## src/rtl/exe_stage_mc.sv

```systemverilog
// -----------------------------------------------------------------------------
// exe_stage_mc
//
// Execute stage of the pipelined ARM-subset core with an iterative MUL/MLA
// unit. Single-cycle ALU operations and branch targets are registered at the
// accept edge. A multiply keeps the stage busy (in_ready low) while MUL_K
// multiplier bits are retired per cycle.
//
// Parameters
//   DATA_W  datapath width (>= 26)
//   MUL_K   multiplier bits retired per cycle (must divide DATA_W)
//
// Ports
//   clk, rst                 clock, synchronous active-high reset
//   flush                    abort the in-flight / incoming instruction
//   in_valid / in_ready      instruction handshake from the ID/EXE register
//   EXE_CMD                  ALU opcode
//   mul_en, mla_en           multiply / multiply-accumulate request
//   PC, signed_imm_24        PC+4 and word branch offset
//   Val_Rn, Val2, Val_Ra     operand 1, pre-shifted operand 2, accumulate
//   Sel_src1, Sel_src2       forwarding selects (01 MEM, 10 WB, else own)
//   MEM_ALU_result, WB_Value forwarded values
//   SR                       {N,Z,C,V} from the status register
//   out_valid                one-cycle pulse when the result registers load
//   ALU_result, Br_addr      registered result and branch target
//   status                   registered {N,Z,C,V}
// -----------------------------------------------------------------------------
module exe_stage_mc #(
    parameter int DATA_W = 32,
    parameter int MUL_K  = 1
) (
    input  logic              clk,
    input  logic              rst,
    input  logic              flush,
    input  logic              in_valid,
    output logic              in_ready,
    input  logic [3:0]        EXE_CMD,
    input  logic              mul_en,
    input  logic              mla_en,
    input  logic [DATA_W-1:0] PC,
    input  logic [23:0]       signed_imm_24,
    input  logic [DATA_W-1:0] Val_Rn,
    input  logic [DATA_W-1:0] Val2,
    input  logic [DATA_W-1:0] Val_Ra,
    input  logic [1:0]        Sel_src1,
    input  logic [1:0]        Sel_src2,
    input  logic [DATA_W-1:0] MEM_ALU_result,
    input  logic [DATA_W-1:0] WB_Value,
    input  logic [3:0]        SR,
    output logic              out_valid,
    output logic [DATA_W-1:0] ALU_result,
    output logic [DATA_W-1:0] Br_addr,
    output logic [3:0]        status
);

    localparam int MSB     = DATA_W - 1;
    localparam int N_STEPS = DATA_W / MUL_K;
    localparam int CNT_W   = (N_STEPS > 2) ? $clog2(N_STEPS) : 1;
    // The accept edge already retires the first MUL_K bits, so the busy phase
    // needs N_STEPS-1 edges; the last one is reached when cnt equals N_STEPS-2.
    localparam logic [CNT_W-1:0] LAST_CNT = CNT_W'((N_STEPS > 1) ? (N_STEPS - 2) : 0);

    typedef enum logic [0:0] {
        ST_IDLE = 1'b0,
        ST_MUL  = 1'b1
    } state_t;

    // Sum of the partial products of mcand with MUL_K multiplier bits.
    function automatic logic [DATA_W-1:0] mul_step(
        input logic [DATA_W-1:0] mcand,
        input logic [MUL_K-1:0]  bits
    );
        logic [DATA_W-1:0] sum;
        sum = '0;
        for (int i = 0; i < MUL_K; i++) begin
            if (bits[i]) begin
                sum = sum + (mcand << i);
            end else begin
                sum = sum;
            end
        end
        return sum;
    endfunction

    // Sign-extended word offset converted to a byte offset.
    function automatic logic [DATA_W-1:0] br_offset(input logic [23:0] imm);
        logic [DATA_W-1:0] off;
        off       = '0;
        off[25:2] = imm;
        for (int i = 26; i < DATA_W; i++) begin
            off[i] = imm[23];
        end
        return off;
    endfunction

    state_t            state_r, state_next;
    logic [DATA_W-1:0] mcand_r, mplier_r, acc_r;
    logic [CNT_W-1:0]  cnt_r;
    logic [1:0]        sr_cv_r;
    logic [DATA_W-1:0] br_hold_r;
    logic              out_valid_r;
    logic [DATA_W-1:0] alu_result_r, br_addr_r;
    logic [3:0]        status_r;

    logic [DATA_W-1:0] op1_s, op2_s, b_eff_s, logic_res_s, alu_res_s;
    logic [DATA_W:0]   sum_s;
    logic              cin_s, is_arith_s, c_flag_s, v_flag_s;
    logic [3:0]        alu_flags_s;
    logic [DATA_W-1:0] br_addr_s, acc0_s, first_acc_s, mul_next_acc_s;
    logic [DATA_W-1:0] retire_res_s, retire_br_s;
    logic [1:0]        retire_cv_s;
    logic              in_ready_s, is_mul_s, accept_s;
    logic              load_single_s, mul_start_s, mul_adv_s, mul_done_s;
    logic              unused_sr_s;

    assign unused_sr_s = &{1'b0, SR[3:2]};

    assign in_ready_s = (state_r == ST_IDLE);
    assign is_mul_s   = mul_en | mla_en;
    assign accept_s   = in_valid & in_ready_s & ~flush;
    assign br_addr_s  = PC + br_offset(signed_imm_24);

    // Operand forwarding muxes.
    always_comb begin
        op1_s = Val_Rn;
        op2_s = Val2;
        case (Sel_src1)
            2'b01:   op1_s = MEM_ALU_result;
            2'b10:   op1_s = WB_Value;
            default: op1_s = Val_Rn;
        endcase
        case (Sel_src2)
            2'b01:   op2_s = MEM_ALU_result;
            2'b10:   op2_s = WB_Value;
            default: op2_s = Val2;
        endcase
    end

    // Opcode decode: logical result, or adder setup for arithmetic ops.
    // Subtraction is op1 + ~op2 + carry so the adder carry is the no-borrow flag.
    always_comb begin
        b_eff_s     = op2_s;
        cin_s       = 1'b0;
        is_arith_s  = 1'b0;
        logic_res_s = '0;
        case (EXE_CMD)
            4'b0001: logic_res_s = op2_s;
            4'b1001: logic_res_s = ~op2_s;
            4'b0010: is_arith_s  = 1'b1;
            4'b0011: begin
                is_arith_s = 1'b1;
                cin_s      = SR[1];
            end
            4'b0100: begin
                is_arith_s = 1'b1;
                b_eff_s    = ~op2_s;
                cin_s      = 1'b1;
            end
            4'b0101: begin
                is_arith_s = 1'b1;
                b_eff_s    = ~op2_s;
                cin_s      = SR[1];
            end
            4'b0110: logic_res_s = op1_s & op2_s;
            4'b0111: logic_res_s = op1_s | op2_s;
            4'b1000: logic_res_s = op1_s ^ op2_s;
            default: logic_res_s = '0;
        endcase
    end

    assign sum_s = {1'b0, op1_s} + {1'b0, b_eff_s} + {{DATA_W{1'b0}}, cin_s};

    // Result select and flag generation; non-arithmetic ops pass C/V through.
    always_comb begin
        alu_res_s = logic_res_s;
        c_flag_s  = SR[1];
        v_flag_s  = SR[0];
        if (is_arith_s) begin
            alu_res_s = sum_s[MSB:0];
            c_flag_s  = sum_s[DATA_W];
            v_flag_s  = (op1_s[MSB] == b_eff_s[MSB]) && (sum_s[MSB] != op1_s[MSB]);
        end else begin
            alu_res_s = logic_res_s;
        end
        alu_flags_s = {alu_res_s[MSB], (alu_res_s == '0), c_flag_s, v_flag_s};
    end

    // Multiplier arithmetic: first step at accept, later steps from the registers.
    assign acc0_s         = mla_en ? Val_Ra : '0;
    assign first_acc_s    = acc0_s + mul_step(op1_s, op2_s[MUL_K-1:0]);
    assign mul_next_acc_s = acc_r + mul_step(mcand_r, mplier_r[MUL_K-1:0]);

    // Values written to the result registers when a multiply completes.
    assign retire_res_s = (state_r == ST_MUL) ? mul_next_acc_s : first_acc_s;
    assign retire_cv_s  = (state_r == ST_MUL) ? sr_cv_r : SR[1:0];
    assign retire_br_s  = (state_r == ST_MUL) ? br_hold_r : br_addr_s;

    // Next-state logic and datapath control strobes.
    always_comb begin
        state_next    = state_r;
        load_single_s = 1'b0;
        mul_start_s   = 1'b0;
        mul_adv_s     = 1'b0;
        mul_done_s    = 1'b0;
        case (state_r)
            ST_IDLE: begin
                if (accept_s && !is_mul_s) begin
                    load_single_s = 1'b1;
                    state_next    = ST_IDLE;
                end else if (accept_s && is_mul_s) begin
                    mul_start_s = 1'b1;
                    if (N_STEPS > 1) begin
                        state_next = ST_MUL;
                    end else begin
                        mul_done_s = 1'b1;
                        state_next = ST_IDLE;
                    end
                end else begin
                    state_next = ST_IDLE;
                end
            end
            ST_MUL: begin
                if (flush) begin
                    state_next = ST_IDLE;
                end else if (cnt_r == LAST_CNT) begin
                    mul_done_s = 1'b1;
                    state_next = ST_IDLE;
                end else begin
                    mul_adv_s  = 1'b1;
                    state_next = ST_MUL;
                end
            end
            default: state_next = ST_IDLE;
        endcase
    end

    // State register.
    always_ff @(posedge clk) begin
        if (rst) begin
            state_r <= ST_IDLE;
        end else begin
            state_r <= state_next;
        end
    end

    // Multiplier working registers: captured at accept, shifted each busy cycle.
    always_ff @(posedge clk) begin
        if (rst) begin
            mcand_r   <= '0;
            mplier_r  <= '0;
            acc_r     <= '0;
            cnt_r     <= '0;
            sr_cv_r   <= 2'b00;
            br_hold_r <= '0;
        end else if (mul_start_s) begin
            mcand_r   <= op1_s << MUL_K;
            mplier_r  <= op2_s >> MUL_K;
            acc_r     <= first_acc_s;
            cnt_r     <= '0;
            sr_cv_r   <= SR[1:0];
            br_hold_r <= br_addr_s;
        end else if (mul_adv_s) begin
            mcand_r  <= mcand_r << MUL_K;
            mplier_r <= mplier_r >> MUL_K;
            acc_r    <= mul_next_acc_s;
            cnt_r    <= cnt_r + CNT_W'(1);
        end
    end

    // EXE/MEM result registers; they hold unless an instruction completes.
    always_ff @(posedge clk) begin
        if (rst) begin
            out_valid_r  <= 1'b0;
            alu_result_r <= '0;
            br_addr_r    <= '0;
            status_r     <= 4'b0000;
        end else if (load_single_s) begin
            out_valid_r  <= 1'b1;
            alu_result_r <= alu_res_s;
            br_addr_r    <= br_addr_s;
            status_r     <= alu_flags_s;
        end else if (mul_done_s) begin
            out_valid_r  <= 1'b1;
            alu_result_r <= retire_res_s;
            br_addr_r    <= retire_br_s;
            status_r     <= {retire_res_s[MSB], (retire_res_s == '0), retire_cv_s};
        end else begin
            out_valid_r  <= 1'b0;
        end
    end

    assign in_ready   = in_ready_s;
    assign out_valid  = out_valid_r;
    assign ALU_result = alu_result_r;
    assign Br_addr    = br_addr_r;
    assign status     = status_r;

endmodule
```

## config.mk

```make
export PLATFORM = asap7
export DESIGN_NAME = exe_stage_mc
export DESIGN_NICKNAME = d
export VERILOG_FILES = /design/src/rtl/exe_stage_mc.sv
export SDC_FILE = /design/constraint.sdc
export NUM_CORES = 1
export LEC_CHECK = 0
export BUFFER_PORTS_ARGS = -buffer_cell BUFx2_ASAP7_75t_R
export CELL_PAD_IN_SITES_DETAIL_PLACEMENT = 1
export CELL_PAD_IN_SITES_GLOBAL_PLACEMENT = 2
export CORE_MARGIN = 1
export CORE_UTILIZATION = 30
export CORNER = WC
export CTS_CLUSTER_DIAMETER = 30
export DETAILED_ROUTE_END_ITERATION = 10
export HOLD_SLACK_MARGIN = 12.0
export PLACE_DENSITY = 0.72
export SETUP_SLACK_MARGIN = 50.0
export SLEW_MARGIN = 10
export SYNTH_ARGS = -nofsm -noshare
export SYNTH_HDL_FRONTEND = slang
export SYNTH_SLANG_ARGS = --single-unit
```

## constraint.sdc

```tcl
# times in ps, capacitances in fF
create_clock -name clk -period 2090 [get_ports clk]
set_clock_uncertainty 5 [all_clocks]
set_input_delay 209 -clock clk [delete_from_list [all_inputs] [get_ports clk]]
set_output_delay 209 -clock clk [all_outputs]
set_load 2 [all_outputs]
```

==> run metrics, run 1 <==
CP required 2181 ps; Hold WC Path Type reg -> reg; Post-synth top flop DFFHQNx1; CTS Root Buffer Type BUFx8; crit path max fanout 38; most frequent cells in the layout 338 x AND2x2, 326 x BUFx2, 270 x OA21x2; post-synth cell types 48; num rows 142; Post-DRT Antenna Nets 0; fraction of layout cells with a size suffix above 1 48.46%; fin. max-slew vios 0; Hold Startpoint br_hold_r[10]; flop-to-flop setup slack 1010 ps; First-pass DRT Iterations 4; # hold bufs at CTS 0; Num CTS Buffers 15; DR DRC count 0; core area between 1000 and 1500 sq um; dpl ws 626.9 ps; synthesis-to-finish area growth 4.332%; die footprint 1642 sq um; Sinks on Clock Net 202; largest net degree at the start of global routing 82; total power 0.3870 mW; Setup-failing EPs final 0; Netlist Area Pre-Place 445.3 sq um; worst setup margin about 740 ps; post_cts resized 0; Power per Cell Area 832.9 nW/um^2; Clock Latency Late Sink 122 ps; post-route minimum period 1355 ps; wire length per cell between 3 and 4 um; first-pass GRT wire length 20,960 um; CP Launch Type input port; Port-buffer cells 301; Routed WL 14,760 um; post-synthesis sequential area ratio a little over an eighth; max-cap violations 0; total negative slack 0 ps; XOR/XNOR Fraction of Synth Area 8.464%; Post-CTS Setup Repair Bufs 0; GPL Wtd Cong 0.5948; Ys Warns 1; Critical Path End Type flip-flop; post-synthesis simple-gate area fraction 26.07%; Synth async-reset ratio 0%; Finished Layout Cells 4,112; compound-gate portion of the synthesized area 42.45%; Crit path largest cell delay ~130 ps; R2R depth 16; syn_area_per_cell 0.1209 sq um; RSZ-0062 raised after global routing no; endpoints failing hold 0; DR iter-0 viols 932; Rel. slew slack 17.43%; Slowest cell on crit path AO211x2; IO Pins 304; Yosys reg bits 202; Critical Setup Path Class in -> reg; nets roughly 4,000; vias after detailed routing 37,590; syn_nets a little under 4,000; Worst path most repeated cell AND5x1; outcome completed; TritonCTS clock tree done; final period utilization 64.82%; Worst Tran Pin Value 264.2 ps; number of H-tree levels 1; die width 40.53 um; RR Startpoint mplier_r[0]; gr ovfl total 0; R2R Path End status[2]; CTS clk-pin slew, worst paths around 23 ps; average vias per placed instance approximately 9.1; critical path cell sequence BUFx3 -> INVx3 -> AO211x2 -> AND2x2 -> XNOR2x2 -> FAx1 -> FAx1 -> AO32x1 -> XOR2x2 -> AOI221x1 -> AND5x1 -> AND5x2 -> AND5x1 -> AND5x1 -> AND5x1 -> AND5x1 -> OA31x2; dpl hpwl 11,780 um; Hold Path Depth 1; commonest non-fill, non-tap cell in the layout AND2x2; P_leak 5331 nW; Ant. Diodes 0; CTS max path bufs 3; vias in the first global route about 33,000; Initial Util around 30%; Fmax achieved 738.2 MHz; post-synthesis cell count roughly 3,700; Hold Path End br_hold_r[10]; DIE HEIGHT 40.53 um; CP arrival 1446 ps; Adder-Cell Fraction of Synth Area 2.498%; Global Route Usage Sum 10.24%; largest family of logic cells by synthesized area compound AO/OA/AOI/OAI gates; utilization after layout 31.52%; Placed Cells 4,087; worst vdd rail ir drop 0.4195 mV
[logic make-up after synthesis]
group                      count (synthesis)
buffers and inverters                    512
xor gates and xnor gates                 235
adders and majority gates                 82
and+or+nand+nor                         1274
DFF                                      202
AOI/OAI and AO/OA                       1379
[worst max path at each step]
stage	startpoint	depth (start not counted)	slack [ps]	end
floorplan	EXE_CMD[3]	21	753	status[2]
global placement	Sel_src2[0]	17	630	status[2]
detailed placement	Sel_src2[0]	17	627	status[2]
CTS	Sel_src2[0]	18	758	status[2]
global route	Sel_src2[0]	18	725	status[2]
finish	Sel_src2[0]	17	735	status[2]
[through the flow]
step,instance area (sq um),hold WS [ps]
after floorplan,445.3,69.09
after detailed placement,458.9,71.42
after global placement,458.9,70.77
after global routing,464.6,74.36
after CTS,464.6,72.33
final,464.6,71.97
[registers in the layout, indices dropped and copies added, names as in the netlist]
| name | flops |
|---|---|
| out_valid | 1 |
| acc_r | 32 |
| mcand_r | 31 |
| Br_addr | 32 |
| sr_cv_r | 2 |
| ALU_result | 32 |
| br_hold_r | 32 |
| cnt_r | 5 |
| mplier_r | 31 |
| state_r | 1 |
| status | 3 |
[power breakdown]
group / internal [mW] / total (mW) / switching (mW)
Clock: 0.0393 / 0.0760 / 0.0366
Combinational: 0.0952 / 0.207 / 0.107
Sequential: 0.0974 / 0.104 / 0.00616
Total: 0.232 / 0.387 / 0.150
[metal layers]
metal	GRT usage, %	wire length [um]
M2	27.17	6759
M3	19.04	6511
M4	2.112	1183
M5	1.513	304
M6	0	0
M7	0	0
[cells in the mapped netlist, types with 130 or more instances]
cell,instances,area [sq um]
INVx1,208,9.098
OA21x2,270,27.56
BUFx2,272,19.83
AND3x1,130,11.37
NOR2x1,201,17.58
XNOR2x2,178,28.55
AO21x1,184,16.10
OA211x2,175,20.41
NAND2x1,230,20.12
AO211x2,166,38.72
AND2x2,338,29.57
DFFHQNx1,202,58.90
[critical path: cells and delay by family]
| kind | cells | cell delay [ps] |
|---|---|---|
| xor+xnor | 2 | 120 |
| buf+inv | 2 | 152 |
| compound gates | 4 | 289 |
| simple gates | 7 | 493 |
| fa+ha+maj | 2 | 136 |
[area by class of cell]
class	instances	area [sq um]
repair buffers	348	26.13
multi-input cells	2970	353.9
flip-flops and latches	202	58.96
inverters	211	9.492
clock buffers	20	4.913
clock inverters	5	0.7727
well taps	356	10.38
fillers	8311	1010
Note: power is estimated with default switching activity, not from simulation.
==> inputs of run 2 (changes only) <==
- clock period: 2090 -> 1380 ps (I/O delays scaled with it)
==> run 2 against run 1 <==
Compared with the run above:
- clock power rose by 54%
- final area rose by 0.12%
- global-route usage barely moved
- first-iteration DRC count rose by 3.4%
- sequential power rose by 51%
- power rose by 51%
- critical path depth did not move
- worst setup slack got worse by 450 ps
- final cell count barely moved
- count of clock-buffer cells in the layout rose by 1
- wire length fell by 0.10%
- sequential cell count did not move
==> run metrics, run 2 (synthesized netlist as in run 1, its figures left out) <==
outcome completed; CP Buf/Inv Count 4 (+2); Crit path largest cell delay 145 ps (+17 ps); CTS Root Buffer Type BUFx8; wire length per cell 3.583 um (-0.17%); Clock Latency Late Sink 126 ps (+4 ps); post-route minimum period 1098 ps; Hold WC Path Type in -> reg; DIE HEIGHT 40.53 um (unchanged); commonest non-fill, non-tap cell in the layout AND2x2; Post-CTS Setup Repair Bufs 0 (unchanged); Global Route Usage Sum 10.24% (about the same); max-cap violations 0 (unchanged); First-pass DRT Iterations 5 (+1); Port-buffer cells 301 (unchanged); DR WL M3 6620 um (+1.7%); utilization after layout 31.55% (+0.037 points); vias in the first global route 32,620 (-0.32%); first-pass GRT wire length 20,950 um (about the same); CP required 1474 ps (-707 ps); vias after detailed routing 37,300 (-0.77%); crit path max fanout 25 (-34%); total negative slack 0 ps (unchanged); Hold WS 60.08 ps (-11.89 ps); Sinks on Clock Net 202 (unchanged); die footprint 1642 sq um (unchanged); Critical Path End Type flip-flop; Critical Setup Path Class in -> reg; WL M4 1167 um (-1.4%); dpl hpwl 11,860 um (+0.65%); num rows 142 (unchanged); fraction of layout cells with a size suffix above 1 48.50% (about the same); R2R depth 16 (unchanged); CP Launch Type input port; DR iter-0 viols 964 (+3.4%); CP arrival 1191 ps (-254 ps); nets 3,989 (+0.050%); Num CTS Buffers 15 (unchanged); # hold bufs at CTS 0 (unchanged); Initial Util 30.21% (unchanged); synthesis-to-finish area growth 4.453%; Hold Path Depth 3 (+2); RSZ-0062 raised after global routing no; Worst path most repeated cell OA211x2; Worst Tran Pin Value 263.1 ps (-1.184 ps); number of H-tree levels 1 (unchanged); Fmax achieved 910.8 MHz; IO Pins 304 (unchanged); final period utilization 79.56%; post_cts resized 0 (unchanged); Routed WL 14,740 um (-0.10%); endpoints failing hold 0 (unchanged); die width 40.53 um (unchanged); Crit path max-delay family compound AO/OA/AOI/OAI gates; GPL Wtd Cong 0.5981 (+0.55%); Power per Cell Area 1260 nW/um^2 (+51%); average vias per placed instance 9.063 (-0.85%); critical path cell sequence BUFx3 -> INVx5 -> BUFx2 -> AOI211x1 -> BUFx2 -> OR4x1 -> XNOR2x2 -> OA211x2 -> AND5x1 -> AO32x1 -> AO31x2 -> OA211x2 -> OR4x1 -> OA211x2 -> AND4x1 -> AND4x1 -> OA31x2; DRT M2 WL 6705 um (-0.80%); multi-input logic area 353.9 sq um (unchanged); largest net degree at the start of global routing 74 (-9.8%); most frequent cells in the layout 338 x AND2x2, 323 x BUFx2, 270 x OA21x2; Post-DRT Antenna Nets 0 (unchanged); Ant. Diodes 0 (unchanged); P_leak 5344 nW (+0.23%); gr ovfl total 0 (unchanged); Reg area 58.96 sq um (unchanged); filler instances 8,364 (+0.64%); core area 1474 sq um (unchanged); worst vdd rail ir drop 0.6615 mV (+58%); TritonCTS clock tree done; critical path depth in cells 17 (unchanged); Slowest cell on crit path AOI211x1; Rel. slew slack 17.80% (+0.37 points); flop-to-flop setup slack 313 ps (-697 ps); DR DRC count 0 (unchanged); Setup-failing EPs final 0 (unchanged); CTS max path bufs 3 (unchanged); CTS clk-pin slew, worst paths 21 ps (-3 ps); fin. max-slew vios 0 (unchanged)
==> run 2: tightest hold or removal path: stages <==
cell and delay [ps]:
BUFx2 21, XNOR2x2 36, AOI21x1 14
==> run 2: path summary, 6_finish.rpt <==
| path | startpoint | endpoint |
|---|---|---|
| setup / recovery | Sel_src2[1] | status[2] |
| hold / removal | PC[31] | br_hold_r[31] |
| setup reg to reg | mplier_r[0] | status[2] |
| hold reg to reg | br_hold_r[12] | br_hold_r[12] |
==> run 2: report_power, final <==
group | internal (mW) | switching [mW]
Combinational | 0.144 | 0.162
Sequential | 0.148 | 0.00910
Clock | 0.0611 | 0.0562
Total | 0.353 | 0.228
==> run 2: metrics by stage <==
step	cells	setup WS, ps	area, sq um	total power, mW
after floorplan	3684	114.3	445.3	0.4167
after global placement	4089	149.2	459.3	0.4688
after detailed placement	4089	149.4	459.3	0.4706
after CTS	4115	281.4	465.1	0.5858
after global routing	4115	255.2	465.1	0.6052
final	4115	282.1	465.1	0.5860
==> run 2: metal layers <==
metal  vias up  global-route usage, %  share of wire, %
M1       13700                      -                 -
M4         186                  2.283               7.9
M5           2                  1.217               1.7
M3        1874                  19.36                45
M6           0                      0             0.020
M2       21530                  26.87                45
M7           -                      0                 0
==> run 2: area by class of cell <==
class                      instances  area share, %
timing repair buffer             350          5.711
clock buffer                      21          1.091
tap                              356          2.232
sequential                       202          12.68
clock inverter                     5         0.1536
multi-input combinational       2970          76.10
inverter                         211          2.041
==> inputs of run 3 (changes only) <==
- ABC_AREA: default -> 1
- PLACE_DENSITY: 0.72 -> 0.78
- clock period: 1380 -> 990 ps (I/O delays scaled with it)
==> run 3 against run 2 <==
Compared with the run above:
- sequential power grew 34%
- via count is 19% lower
- register-to-register slack got worse by 200 ps
- count of clock-buffer cells in the layout shrank 3
- final area fell by 16%
- largest power group unchanged
- highest routed layer is now M5
==> run metrics, run 3 <==
outcome completed; number of H-tree levels 1 (unchanged); Hold WC Path Type in -> reg; worst setup margin 116.0 ps (-166.0 ps); Setup-failing EPs final 0 (unchanged); commonest cells in the netlist 535 x INVx1, 325 x NOR2x1, 317 x NAND2x1, 247 x AND2x2, 245 x AOI21x1; DIE HEIGHT 36.83 um (-9.1%); Post-DRT Antenna Nets 0 (unchanged); largest net degree at the start of global routing 80 (+8.1%); RSZ-0062 raised after global routing no; dpl ws 30.00 ps (-119.4 ps); Synth async-reset ratio 0% (unchanged); Post-synth top flop DFFHQNx1; Post-CTS Setup Repair Bufs 0 (unchanged); post-synthesis cell count 3,365 (-8.7%); dpl hpwl 10,250 um (-14%); wire length per cell 3.109 um (-13%); vias in the first global route 27,300 (-16%); average vias per placed instance 7.729 (-15%); core area 1202 sq um (-18%); endpoints failing hold 0 (unchanged); TritonCTS clock tree done; Finished Layout Cells 3,917 (-4.8%); gr ovfl total 0 (unchanged); Critical Setup Path Class reg -> reg; fin. max-slew vios 0 (unchanged); Worst Tran Pin Value 266.3 ps (+3.214 ps); DR DRC count 0 (unchanged); Initial Util 30.29% (+0.081 points); P_leak 4609 nW (-14%); DR WL M3 6141 um (-7.2%); vias after detailed routing 30,280 (-19%); R2R depth 19 (+3); synthesis-to-finish area growth 7.914%; die footprint 1357 sq um (-17%); total negative slack 0 ps (unchanged); commonest non-fill, non-tap cell in the layout INVx1; Final Cell Area 392.8 sq um (-16%); Power per Cell Area 1907 nW/um^2 (+51%); sequential power share 28.0% (+1.2 points); Yosys reg bits 202 (unchanged); top-count cell post-synth INVx1; DRT M2 WL 4817 um (-28%); die width 36.83 um (-9.1%); WL M4 907 um (-22%); CP arrival 975 ps (-216 ps); post-synth cell types 45 (-6.3%); crit path max fanout 16 (-36%); combinational share of power 51.1% (-2.1 points); syn_area_per_cell 0.1082 sq um (-11%); num rows 128 (-9.9%); Yosys top cell area share 16.18% (+3.0 points); CP required 1091 ps (-382 ps); DR iter-0 viols 531 (-45%); nets 3,828 (-4.0%); clock network power share 20.8% (+0.8 points); R2R Path End status[2]; Hold WS 17.70 ps (-42.38 ps); biggest area consumer among synthesized cells DFFHQNx1; post_cts resized 0 (unchanged); Ys Warns 1 (unchanged); IO Pins 304 (unchanged); Rel. slew slack 16.79% (-1.0 points); total power 0.7491 mW (+28%); Fmax achieved 1144 MHz; end of the critical path status[2]; GPL Wtd Cong 0.6123 (+2.4%); CP startpoint mplier_r[0]; utilization after layout 32.69% (+1.1 points); flop-to-flop setup slack 116 ps (-197 ps); Routed WL 12,180 um (-17%); Netlist Area Pre-Place 364.0 sq um (-18%); Critical Path End Type flip-flop; CTS clk-pin slew, worst paths 23 ps (+2 ps); CTS Root Buffer Type BUFx8; syn_nets 3,604 (-8.1%); filler instances 7,485 (-11%); first-pass GRT wire length 17,230 um (-18%); fraction of layout cells with a size suffix above 1 29.70% (-19 points); Port-buffer cells 301 (unchanged); most frequent cells in the layout 524 x INVx1, 358 x BUFx2, 325 x NOR2x1; Psw 0.3184 mW (+40%); final period utilization ~90%; Int Pwr 0.4261 mW (+21%); Ant. Diodes 0 (unchanged); CTS max path bufs 3 (unchanged); First-pass DRT Iterations 4 (-1); post-synthesis sequential area ratio 16.18% (+3.0 points); Sinks on Clock Net 202 (unchanged); Num CTS Buffers 15 (unchanged); CP Launch Type flip-flop; dpl cell area 387.0 sq um (-16%); Clock Latency Late Sink 121 ps (-5 ps); worst vdd rail ir drop 1.020 mV (+54%); post-route minimum period between 800 and 900 ps; RR Startpoint mplier_r[0]; Placed Cells 3,890 (-4.9%); ranking of synthesized cells by area DFFHQNx1 16%, AOI21x1 7.9%, NOR2x1 7.8%; Sw Share 42.50% (+3.6 points); Global Route Usage Sum 10.48% (+0.24 points); max-cap violations 0 (unchanged)
run 3: layer usage:
layer | track usage [%] | up-vias | part of all wire, %
M7 | 0 | - | 0
M6 | 0 | 0 | 0
M5 | 1.606 | 0 | 2.5
M4 | 1.779 | 208 | 7.4
M3 | 22.83 | 1478 | 50
M2 | 24.14 | 17100 | 40
M1 | - | 11490 | -
run 3: cell type report:
cell class              count  area (sq um)  area share (%)
repair buffers            380         28.42           7.234
inverters                 562         25.40           6.465
well taps                 321         9.360           2.383
clock inverters             6         1.021          0.2598
flip-flops and latches    202         58.93           15.00
clock buffers              18         4.636           1.180
multi-input cells        2428         265.1           67.48
run 3: worst min path at each step:
stage                        from       endpoint  slack [ps]  cells past startpoint
finish                      SR[0]     sr_cv_r[0]          18                      2
global route                SR[0]     sr_cv_r[0]          16                      2
CTS                         SR[0]     sr_cv_r[0]          16                      2
detailed placement  br_hold_r[30]  br_hold_r[30]          72                      1
global placement    br_hold_r[28]  br_hold_r[28]          70                      1
floorplan           br_hold_r[24]  br_hold_r[24]          68                      1
run 3: critical path: stages (launching register included):
cell and delay, ps:
DFFHQNx1 87, BUFx3 78, NOR2x1 50, NAND2x1 43, FAx1 50, NAND2x1 35, OAI21x1 26, AOI21x1 52
OAI21x1 35, AOI21x1 41, OAI21x1 31, AO21x1 42, XOR2x2 54, NOR2x1 19, AOI21x1 53, NOR2x1 37
NAND3x1 34, NOR3x1 32, AOI21x1 26, AOI21x1 20
run 3: power by group through the flow:
stage / sequential [mW] / combinational [mW] / clock (mW)
5_1_grt: 0.210 / 0.400 / 0.162
3_3_place_gp: 0.216 / 0.379 / 0
6_report: 0.210 / 0.383 / 0.156
2_1_floorplan: 0.215 / 0.307 / 0
4_1_cts: 0.210 / 0.382 / 0.157
3_5_place_dp: 0.216 / 0.381 / 0
run 3: cells by family (layout without fill, tap and decap cells):
family	Yosys count	in the layout	synth area share, %
compound gates	1085	1085	34.04
xor+xnor	153	153	6.761
fa+ha+maj	11	11	0.4966
buf+inv	735	966	11.00
flops	202	202	16.18
simple gates	1179	1179	31.52
run 3: repair_timing:
action	CTS	global route
endpoints found under the setup margin	0	0
hold buffers	3	0
endpoints found under the hold margin	3	0
